**src/rtl/hazard_stall_ctrl.sv**
```systemverilog
// hazard_stall_ctrl
// -----------------------------------------------------------------------------
// Pipeline hazard controller for the 5-stage RV32 core. It sequences the PC,
// IF/ID, ID/EX and EX stage enables around three events, listed here in
// priority order:
//   1. a taken branch or jump resolved in EX,
//   2. a multi-cycle EX op (mul/div),
//   3. a load-use hazard.
// Operand forwarding is a separate unit. This block only produces the stalls
// and bubbles that forwarding cannot cover.
//
// Optional feature, enabled by defining the macro STALL_PERF_CNT_EN:
//   stall_cnt counts the cycles with rst=0 and pcWrite=0. It saturates at
//   all-ones and is cleared by rst. With the macro undefined, stall_cnt is
//   tied to 0 and no counter flops are built.
//
// Ports:
//   clk            clock
//   rst            synchronous active-high reset
//   id_Rs1/id_Rs2  source registers of the instruction in ID
//   ex_Rd          destination register of the instruction in EX
//   ex_memRead     the EX instruction is a load
//   ex_mcOp        EX holds a multi-cycle op (level; stays high while in EX)
//   ex_branchTaken the branch/jump in EX resolved taken
//   pcWrite        PC update enable
//   ifidWrite      IF/ID register enable
//   ifidFlush      zero IF/ID (insert NOP)
//   idexFlush      zero ID/EX control (bubble)
//   exHold         freeze ID/EX and the EX unit; EX/MEM receives a bubble
//   mc_busy        high while waiting out a multi-cycle op (MC_WAIT)
//   stall_cnt      stall-cycle count (0 unless STALL_PERF_CNT_EN)
//
// Handshake / timing: there is no valid/ready traffic. All outputs are
// combinational from the registered state and the current inputs. The only
// registered values are the FSM state, the multi-cycle down-counter and,
// when enabled, the performance counter. The internal signal 'state' holds
// the FSM state for debug probing.
// -----------------------------------------------------------------------------
module hazard_stall_ctrl #(
  parameter int REG_NUM_BITWIDTH = 5,
  parameter int MC_LATENCY       = 4,
  parameter int CNT_BITWIDTH     = 16
) (
  input  logic                        clk,
  input  logic                        rst,
  input  logic [REG_NUM_BITWIDTH-1:0] id_Rs1,
  input  logic [REG_NUM_BITWIDTH-1:0] id_Rs2,
  input  logic [REG_NUM_BITWIDTH-1:0] ex_Rd,
  input  logic                        ex_memRead,
  input  logic                        ex_mcOp,
  input  logic                        ex_branchTaken,
  output logic                        pcWrite,
  output logic                        ifidWrite,
  output logic                        ifidFlush,
  output logic                        idexFlush,
  output logic                        exHold,
  output logic                        mc_busy,
  output logic [CNT_BITWIDTH-1:0]     stall_cnt
);

  // The down-counter only ever holds values in the range 0..MC_LATENCY-1.
  localparam int CW = (MC_LATENCY < 1) ? 1 : $clog2(MC_LATENCY + 1);

  typedef enum logic [1:0] {
    RUN     = 2'd0,
    MC_WAIT = 2'd1,
    MC_DONE = 2'd2
  } state_t;

  state_t        state, state_nxt;
  logic [CW-1:0] cnt, cnt_nxt;
  logic          luse;

  // A load in EX writes a register that the instruction in ID reads.
  // x0 never creates a dependency.
  assign luse = ex_memRead && (ex_Rd != '0) &&
                ((ex_Rd == id_Rs1) || (ex_Rd == id_Rs2));

  always_ff @(posedge clk) begin
    if (rst) begin
      state <= RUN;
      cnt   <= '0;
    end else begin
      state <= state_nxt;
      cnt   <= cnt_nxt;
    end
  end

  always_comb begin
    state_nxt = state;
    cnt_nxt   = cnt;
    pcWrite   = 1'b1;
    ifidWrite = 1'b1;
    ifidFlush = 1'b0;
    idexFlush = 1'b0;
    exHold    = 1'b0;
    mc_busy   = 1'b0;

    if (rst) begin
      // Fill the front of the pipe with NOPs while reset is held.
      pcWrite   = 1'b0;
      ifidWrite = 1'b0;
      ifidFlush = 1'b1;
      idexFlush = 1'b1;
      state_nxt = RUN;
      cnt_nxt   = '0;
    end else begin
      unique case (state)
        RUN: begin
          if (ex_branchTaken) begin
            // Squash the two wrong-path instructions. The PC loads the target.
            ifidFlush = 1'b1;
            idexFlush = 1'b1;
          end else if (ex_mcOp) begin
            // This is the first hold cycle. The remaining MC_LATENCY-1 cycles
            // are spent in MC_WAIT.
            exHold    = 1'b1;
            pcWrite   = 1'b0;
            ifidWrite = 1'b0;
            if (MC_LATENCY == 1) begin
              state_nxt = MC_DONE;
            end else begin
              cnt_nxt   = CW'(MC_LATENCY - 1);
              state_nxt = MC_WAIT;
            end
          end else if (luse) begin
            // Single bubble. Once the load reaches MEM, forwarding covers it.
            pcWrite   = 1'b0;
            ifidWrite = 1'b0;
            idexFlush = 1'b1;
          end
        end

        MC_WAIT: begin
          exHold    = 1'b1;
          pcWrite   = 1'b0;
          ifidWrite = 1'b0;
          mc_busy   = 1'b1;
          if (cnt == CW'(1)) begin
            cnt_nxt   = '0;
            state_nxt = MC_DONE;
          end else begin
            cnt_nxt = cnt - CW'(1);
          end
        end

        MC_DONE: begin
          // ex_mcOp is still high here, but it belongs to the op that is
          // releasing this cycle, so it must not restart the sequence.
          state_nxt = RUN;
          if (ex_branchTaken) begin
            ifidFlush = 1'b1;
            idexFlush = 1'b1;
          end else if (luse) begin
            pcWrite   = 1'b0;
            ifidWrite = 1'b0;
            idexFlush = 1'b1;
          end
        end

        default: begin
          state_nxt = RUN;
          cnt_nxt   = '0;
        end
      endcase
    end
  end

`ifdef STALL_PERF_CNT_EN
  logic [CNT_BITWIDTH-1:0] perf_cnt;

  always_ff @(posedge clk) begin
    if (rst) begin
      perf_cnt <= '0;
    end else if (!pcWrite && (perf_cnt != '1)) begin
      perf_cnt <= perf_cnt + CNT_BITWIDTH'(1);
    end
  end

  assign stall_cnt = perf_cnt;
`else
  assign stall_cnt = '0;
`endif

endmodule

```
**config.mk**
```make
export PLATFORM = ihp-sg13g2
export DESIGN_NAME = hazard_stall_ctrl
export DESIGN_NICKNAME = d
export VERILOG_FILES = /design/src/rtl/hazard_stall_ctrl.sv
export SDC_FILE = /design/constraint.sdc
export NUM_CORES = 1
export LEC_CHECK = 0
export ABC_CLOCK_PERIOD_IN_PS = 800
export BUFFER_PORTS_ARGS = -buffer_cell sg13g2_buf_2
export CAP_MARGIN = 20
export CORE_AREA = 20 20 83 86
export CTS_BUF_LIST = sg13g2_buf_8 sg13g2_buf_16
export DETAILED_ROUTE_END_ITERATION = 12
export DIE_AREA = 0 0 103 106
export GPL_ROUTABILITY_DRIVEN = 0
export PLACE_DENSITY = 0.58
export SYNTH_ARGS = -nofsm -noshare
export SYNTH_HDL_FRONTEND = slang
export SYNTH_SLANG_ARGS = --single-unit
```
**constraint.sdc**
```tcl
create_clock -name clk -period 0.8 [get_ports clk]
set_clock_uncertainty 0.05 [all_clocks]
set_input_delay 0.08 -clock clk [delete_from_list [all_inputs] [get_ports clk]]
set_output_delay 0.08 -clock clk [all_outputs]
set_load 0.01 [all_outputs]
```
==> impl_metrics.json, run 1 <==
{
  "status": "finished with violations",
  "violations": "setup timing",
  "grt_start_max_net_pins": 7,
  "firstDrtPassIters": 4,
  "holdWs_ns": 0.0823,
  "metal4_usage_pct": 0,
  "worstSetupPathType": "primary input to output port",
  "cts_buffer_depth": 2,
  "wl_metal3_um": 915,
  "required_ns": 0.67,
  "numPlacedInstances": 108,
  "num_io_pins": 42,
  "fmax_mhz": 1070,
  "root_buffer": "buf_8",
  "ys_seq_elements": 5,
  "slowest_stage": "a22oi_1",
  "drive_gt1_share_pct": 35.0,
  "grt-busiest-layer": "Metal2",
  "cts_buffers": 3,
  "tightestPinTransition_ns": 0.163,
  "hold_path_class": "primary input to flop",
  "use_metal2_pct": 10.2,
  "postPlaceCellArea_um2": 1210,
  "holdBufCountCts": 0,
  "ant_nets": 0,
  "synth_top_cell_area_share_pct": 26.7,
  "drc": 0,
  "wl_metal2_mm": 1.64,
  "place_ws_ns": -0.174,
  "groute.layer.metal3.usage_pct": 4.15,
  "worstPathCellList": "buf_16 > xor2_1 > nor3_2 > a22oi_1 > nor4_2 > or2_1 > buf_2",
  "report.final.hold_viol_count": 0,
  "max_stage_delay_ns": 0.14,
  "fin_util_pct": 38.9,
  "insertion_delay_ns": 0.12,
  "antenna_found_initial": 0,
  "synth_area_leaders": "dfrbpq_1 (27%), xor2_1 (16%), buf_1 (13%)",
  "dieArea_um2": 10900,
  "h-tree-depth": 1,
  "vias_per_cell": 4.60,
  "tap_cells": 0,
  "cap_violations": 0,
  "powerDensity_nw_per_um2": 658,
  "cp.arrival_ns": 0.81,
  "fin_cells": 117,
  "wl_per_cell_um": 22.1,
  "num-nets-final": 138,
  "synth_common_cells": "buf_1 (17), nor2_1 (11), xor2_1 (10), nor2b_1 (6), dfrbpq_1 (5)",
  "irDropWorstVdd_mv": 6.63,
  "synthCells": 76,
  "overflow": 0,
  "route.metal4.wl_um": 28,
  "synthFlopType": "dfrbpq_1",
  "rsz0062_at_grt": "yes",
  "synth_cell_types": 22,
  "period_share_pct": 117,
  "setup_violations": 6,
  "grt_pass1_vias": 533,
  "end_kind": "output port",
  "dpl.hpwl_mm": 2.10,
  "startpoint_type": "primary input",
  "yosysTopAreaCell": "dfrbpq_1",
  "timing.final.ws_setup_ns": -0.137,
  "via_count": 538,
  "cts_tree": "done",
  "post-synth-top-count-cell": "buf_1",
  "slew_headroom_pct": 93.5,
  "totalWireLength_mm": 2.58,
  "die_x_um": 103,
  "finalInstanceArea_um2": 1470,
  "synth_area_um2": 916,
  "core_area_um2": 3770,
  "total_power_mw": 0.968,
  "yosysWarnings": 1,
  "portBuffers": 25,
  "syn_area_per_cell_um2": 12.1,
  "r2r_setup_slack_ns": -0.08,
  "drtIter0Drc": 22,
  "p_leak_nw": 153,
  "finalCriticalPeriod_ns": 0.937,
  "initial_core_util_pct": 24.3,
  "cts.sinks": 5,
  "grt_use_total_pct": 3.35,
  "tns_ns": -0.522,
  "ys_seq_area_share_pct": 26.7,
  "syn2layout_area_growth_pct": 60.4,
  "cp_max_fo": 2,
  "finalMaxSlewViolations": 0,
  "std_cell_rows": 16,
  "drv_fanout": 0,
  "grt_pass1_wl_mm": 3.74,
  "num_antenna_cells": 0,
  "clk_pin_slew_ns": 0.02,
  "die_h_um": 106
}
-- final timing paths --
| check | depth (start not counted) | end | startpoint |
|---|---|---|---|
| worst max register to register | 7 | cnt[1] | state[0] |
| worst max-delay path | 7 | idexFlush | id_Rs1[4] |
| worst min-delay path | 2 | cnt[1] | rst |
| worst min register to register | 2 | state[1] | cnt[0] |
-- cell type report --
cell class / count / area (µm²)
Clock inverter: 1 / 5.44
Fill cell: 250 / 2300
Multi-Input combinational cell: 49 / 552
Inverter: 3 / 21.8
Tie cell: 21 / 152
Sequential cell: 5 / 247
Timing Repair Buffer: 35 / 421
Clock buffer: 3 / 70.8
-- placed cells by master (no fill, tap or decap), drive strengths merged --
| cell | synthesis | routed |
|---|---|---|
| a21o | 1 | 1 |
| a21oi | 2 | 2 |
| a22oi | 3 | 3 |
| and2 | 1 | 1 |
| buf | 17 | 38 |
| dfrbpq | 5 | 5 |
| inv | 3 | 4 |
| nand2 | 3 | 3 |
| nand2b | 1 | 1 |
| nand3b | 1 | 1 |
| nor2 | 11 | 11 |
| nor2b | 6 | 6 |
| nor3 | 3 | 3 |
| nor4 | 3 | 3 |
| o21ai | 2 | 2 |
| or2 | 1 | 1 |
| tiehi | 1 | 5 |
| tielo | 1 | 16 |
| xnor2 | 1 | 1 |
| xor2 | 10 | 10 |
-- where the power goes --
part	internal, mW	switching (mW)
Combinational	0.125	0.108
Clock	0.278	0.0818
Sequential	0.363	0.0117
-- cell families after synthesis --
family | synth area share (%)
flops | 26.7
xor+xnor | 17.4
buf+inv | 15.8
other cells | 1.58
simple gates | 29.5
compound gates | 8.90
-- metal layers --
| layer | vias to the layer above | part of all wire (%) |
|---|---|---|
| Metal5 | - | 0 |
| Metal3 | 8 | 35 |
| Metal2 | 237 | 63 |
| Metal1 | 293 | - |
| Metal4 | 0 | 1.1 |
-- state kept, by name (all words and copies together), names as in the netlist --
name / count
state: 2
cnt: 3
-- critical path, delay by kind of cell --
kind	cells	cell delay [ns]
AOI/OAI and AO/OA	1	0.14
xor gates and xnor gates	1	0.10
buffers and inverters	2	0.14
and+or+nand+nor	3	0.35
-- repair_timing --
item / 4_1_cts / 5_1_grt
pin swaps: 10 / 2
setup endpoints to repair: 5 / 7
setup buffers: 3 / 3
hold endpoints to repair: 0 / 0
resized for setup: 12 / 5
gates cloned: 0 / 0
Note: power is estimated with default switching activity, not from simulation.
==> run 2: changes to the inputs <==
Settings changed: ABC_AREA set to 1.
==> run 2 against run 1 <==
Compared with the run above:
- the flow still finishes with violations (setup timing)
- critical path type is now flop to output port
- non-clock buffer count rose by 1
- fmax rose by 7.6%
- sequential power barely moved
- setup slack improved by 0.066 ns
- flip-flop and latch count did not move
- combinational power rose by 10%
- first-iteration DRC count rose by 18%
==> impl_metrics.json, run 2 <==
{
  "status": "finished with violations",
  "violations": "setup timing",
  "via_count": 547,
  "firstDrtPassIters": 4,
  "timing.final.ws_setup_ns": -0.0713,
  "syn2layout_area_growth_pct": 70.0,
  "synthFlopType": "dfrbpq_1",
  "ant_nets": 0,
  "finalMaxSlewViolations": 0,
  "cts_tree": "done",
  "wl_per_cell_um": 21.3,
  "synth_cell_types": 19,
  "finalInstanceArea_um2": 1570,
  "vias_per_cell": 4.41,
  "die_x_um": 103,
  "tightestPinTransition_ns": 0.138,
  "layout_commonest_cell": "buf_2",
  "std_cell_rows": 16,
  "synth_area_um2": 925,
  "report.final.hold_viol_count": 0,
  "synth_top_cell_area_share_pct": 26.5,
  "cap_violations": 0,
  "powerDensity_nw_per_um2": 634,
  "finalCriticalPeriod_ns": 0.871,
  "grt_pass1_wl_mm": 3.74,
  "yosysWarnings": 1,
  "largest_reg_flops": 3,
  "grt_start_max_net_pins": 6,
  "cts_buffers": 3,
  "portBuffers": 25,
  "yosysTopAreaCell": "dfrbpq_1",
  "rsz0062_at_grt": "yes",
  "grt_use_total_pct": 3.30,
  "cp_max_fo": 3,
  "cp.arrival_ns": 0.74,
  "core_area_um2": 3770,
  "root_buffer": "buf_8",
  "reg_top3": "cnt: 3 flops, state: 2 flops",
  "irDropWorstVdd_mv": 4.89,
  "tap_cells": 0,
  "num_antenna_cells": 0,
  "drv_fanout": 0,
  "dieArea_um2": 10900,
  "place_ws_ns": -0.0954,
  "p_leak_nw": 150,
  "num-nets-final": 145,
  "synth_common_cells": "buf_1 (17), nor2_1 (9), o21ai_1 (9), nand2_1 (7), xnor2_1 (7)",
  "synth-compound-area-share_pct": 14.9,
  "hold_path_class": "primary input to flop",
  "synth.mux.area_fraction_pct": 0,
  "synthCells": 82,
  "regMostFlops": "cnt",
  "synth_comb_area_leader": "simple AND/OR/NAND/NOR gates",
  "die_h_um": 106,
  "setup_violations": 5,
  "grt_pass1_vias": 555,
  "synth-xor-area-share_pct": 17.3,
  "ys_seq_elements": 5,
  "cts.sinks": 5,
  "synthSimpleGateAreaFrac_pct": 21.2,
  "drive_gt1_share_pct": 39.5,
  "drtIter0Drc": 26,
  "clk_pin_slew_ns": 0.02,
  "initial_core_util_pct": 24.5,
  "slew_headroom_pct": 94.5,
  "mostFrequentLayoutCells": "buf_2 (19), tielo (16), buf_8 (11)",
  "num_io_pins": 42,
  "worstSetupPathType": "flop to output port",
  "fmax_mhz": 1150,
  "overflow": 0,
  "dpl.hpwl_mm": 2.14,
  "post-synth-top-count-cell": "buf_1",
  "syn_area_per_cell_um2": 11.3,
  "period_share_pct": 109,
  "ys_seq_area_share_pct": 26.5,
  "antenna_found_initial": 0,
  "drc": 0,
  "required_ns": 0.67,
  "startpoint_type": "flop",
  "end_kind": "output port",
  "totalWireLength_mm": 2.64,
  "synth_area_leaders": "dfrbpq_1 (26%), buf_1 (13%), xnor2_1 (11%)",
  "nFillCells": 238,
  "insertion_delay_ns": 0.12,
  "h-tree-depth": 1,
  "cts_buffer_depth": 2,
  "postPlaceCellArea_um2": 1220
}
-- run 2: power breakdown --
group	total [mW]	internal, mW	switching [mW]
Clock	0.362	0.278	0.0839
Combinational	0.257	0.140	0.117
Sequential	0.378	0.363	0.0147
Total	0.997	0.781	0.215
-- run 2: metal layers --
layer | vias up | GRT usage [%] | routed length, µm
Metal5 | - | 0 | 0
Metal4 | 0 | 0 | 2
Metal3 | 2 | 5.00 | 1130
Metal2 | 231 | 8.78 | 1510
Metal1 | 314 | - | -
-- run 2: metrics by stage --
stage                     total power [mW]  cells  util [%]  hold slack [ns]  setup TNS (ns)
after floorplan                      0.489    101         -           0.0859               0
after global placement               0.551    116      32.3            0.196          -0.205
after detailed placement             0.554    116      32.3            0.202          -0.257
after CTS                            0.969    124      39.0           0.0835          -0.244
after global routing                  1.05    124      41.7           0.0892          -0.598
final                                0.997    124      41.7           0.0838          -0.265
-- run 2: repair_timing --
action | 4_1_cts | 5_1_grt
hold buffers | 0 | 0
setup buffers | 4 | 1
endpoints found under the setup margin | 8 | 11
gates resized for setup | 14 | 14
pin swaps | 11 | 10
-- run 2: final timing paths --
path                               start      end  slack [ns]  cells after the start
worst max-delay path            state[0]  pcWrite       -0.07                      5
worst min register to register    cnt[2]   cnt[2]        0.31                      2
worst max register to register  state[0]   cnt[1]       -0.05                      5
worst min-delay path                 rst   cnt[2]        0.08                      2
-- run 2: cell families (layout without fill, tap and decap cells) --
group,after synthesis,in the layout
other,2,21
AO/OA/AOI/OAI,15,15
AND/OR/NAND/NOR,24,24
buffers and inverters,25,48
XOR/XNOR,11,11
flip-flops,5,5
-- run 2: critical path, cell delays in order, from the launching register on --
cell	delay, ns
dfrbpq_2	0.20
buf_8	0.08
o21ai_1	0.10
nand2_2	0.07
a21oi_2	0.07
buf_2	0.10
-- run 2: layout make-up --
class | instances | area (µm²) | area share [%]
Clock inverter | 1 | 5.44 | 0.346
Clock buffer | 3 | 70.8 | 4.50
Timing Repair Buffer | 36 | 503 | 31.9
Sequential cell | 5 | 247 | 15.7
Inverter | 8 | 52.6 | 3.34
Tie cell | 21 | 152 | 9.69
Multi-Input combinational cell | 50 | 543 | 34.5
==> run 3: changes to the inputs <==
Settings changed: ABC_CLOCK_PERIOD_IN_PS 800 to 960, PLACE_DENSITY 0.58 to 0.56, RECOVER_POWER set to 25.
Clock period 0.8 ns to 0.96 ns, I/O delays scaled along.
==> run 3 against run 2 <==
Compared with the run above:
- the run now ends clean
- utilization shrank 8.3 points
- sequential share of layout area up 3.9 points
- setup slack better by 0.13 ns
- combinational power decreased by 42%
- die area is the same
- largest cell class unchanged
- highest routed layer is now Metal3
==> impl_metrics.json, run 3 (same netlist as run 2, synthesis figures left out) <==
{
  "grt-busiest-layer": "Metal2",
  "num-nets-final": 135,
  "totalWireLength_mm": 2.35,
  "portBuffers": 25,
  "required_ns": 0.81,
  "h-tree-depth": 1,
  "cts_tree": "done",
  "r2r_setup_slack_ns": 0.16,
  "report.final.hold_viol_count": 0,
  "tns_ns": 0,
  "grt_pass1_vias": 536,
  "mostFrequentLayoutCells": "buf_2 (25), tielo (16), o21ai_1 (9), nor2_1 (9)",
  "wl_per_cell_um": 20.6,
  "firstDrtPassIters": 3,
  "setup_violations": 0,
  "p_leak_nw": 160,
  "cp_max_fo": 4,
  "end_kind": "output port",
  "worstSetupPathType": "flop to output port",
  "period_share_pct": 93.9,
  "initial_core_util_pct": 24.5,
  "cap_violations": 0,
  "cts.sinks": 5,
  "rsz0062_at_grt": "yes",
  "tightestPinTransition_ns": 0.188,
  "holdBufCountCts": 0,
  "regMostFlops": "cnt",
  "groute.layer.metal3.usage_pct": 5.00,
  "fmax_mhz": 1110,
  "status": "finished clean",
  "powerDensity_nw_per_um2": 608,
  "drtIter0Drc": 49,
  "postPlaceCellArea_um2": 1170,
  "startpoint_type": "flop",
  "num_antenna_cells": 0,
  "drc": 0,
  "finalCriticalPeriod_ns": 0.901,
  "grt_use_total_pct": 3.08,
  "syn2layout_area_growth_pct": 36.1,
  "total_power_mw": 0.766,
  "use_metal2_pct": 7.72,
  "die_h_um": 106,
  "fin_util_pct": 33.4,
  "overflow": 0,
  "irDropWorstVdd_mv": 6.12,
  "finalMaxSlewViolations": 0,
  "cp.arrival_ns": 0.76,
  "ant_nets": 0,
  "finalInstanceArea_um2": 1260,
  "antenna_found_initial": 0,
  "tap_cells": 0,
  "dieArea_um2": 10900,
  "grt_start_max_net_pins": 9,
  "die_x_um": 103,
  "drv_fanout": 0,
  "cts_buffer_depth": 2,
  "metal4_usage_pct": 0,
  "num_io_pins": 42,
  "cts_buffers": 3,
  "clk_pin_slew_ns": 0.02,
  "layout_commonest_cell": "buf_2",
  "hold_path_class": "primary input to flop",
  "slew_headroom_pct": 92.5,
  "via_count": 498,
  "grt_pass1_wl_mm": 3.43,
  "largest_reg_flops": 3,
  "std_cell_rows": 16,
  "core_area_um2": 3770,
  "drive_gt1_share_pct": 32.5,
  "reg_top3": "cnt: 3 flops, state: 2 flops",
  "vias_per_cell": 4.37,
  "dpl.hpwl_mm": 2.13,
  "root_buffer": "buf_8",
  "insertion_delay_ns": 0.12
}
run 3: path summary, 6_finish.rpt:
check,endpoint,start,cells after the start
setup / recovery,ifidWrite,state[0],5
hold / removal,cnt[2],rst,2
setup reg to reg,cnt[1],state[0],6
hold reg to reg,cnt[2],cnt[2],2
run 3: area by class of cell:
cell class	instances	area (µm²)
Fill cell	265	2510
Multi-Input combinational cell	50	499
Sequential cell	5	247
Timing Repair Buffer	26	234
Tie cell	21	152
Clock buffer	3	70.8
Inverter	8	50.8
Clock inverter	1	5.44
run 3: where the power goes:
group          switching (mW)  internal, mW
combinational          0.0853        0.0644
clock                  0.0734         0.232
sequential            0.00915         0.302
total                   0.168         0.598
run 3: worst max-delay path, stage by stage (launching register included):
cell and delay (ns):
dfrbpq_1 0.18, buf_2 0.10, o21ai_1 0.10, nand2_1 0.08, a21oi_2 0.07, buf_2 0.10
run 3: timing repair:
| item | 4_1_cts | 5_1_grt |
|---|---|---|
| setup endpoints to repair | 0 | 2 |
| resized for setup | 0 | 4 |
| setup buffers | 0 | 0 |
run 3: routing by layer:
metal	up-vias	wire length [µm]	share of wire, %
Metal1	288	-	-
Metal2	210	1270	54
Metal3	0	1080	46
Metal4	0	0	0
Metal5	-	0	0
run 3: stage by stage:
step           hold slack (ns)  setup WS (ns)  cells
2_1_floorplan            0.102          0.167    101
3_3_place_gp             0.209         0.0725    110
3_5_place_dp             0.215         0.0471    110
4_1_cts                 0.0865         0.0102    114
5_1_grt                 0.0958        0.00282    114
6_report                0.0874         0.0589    114
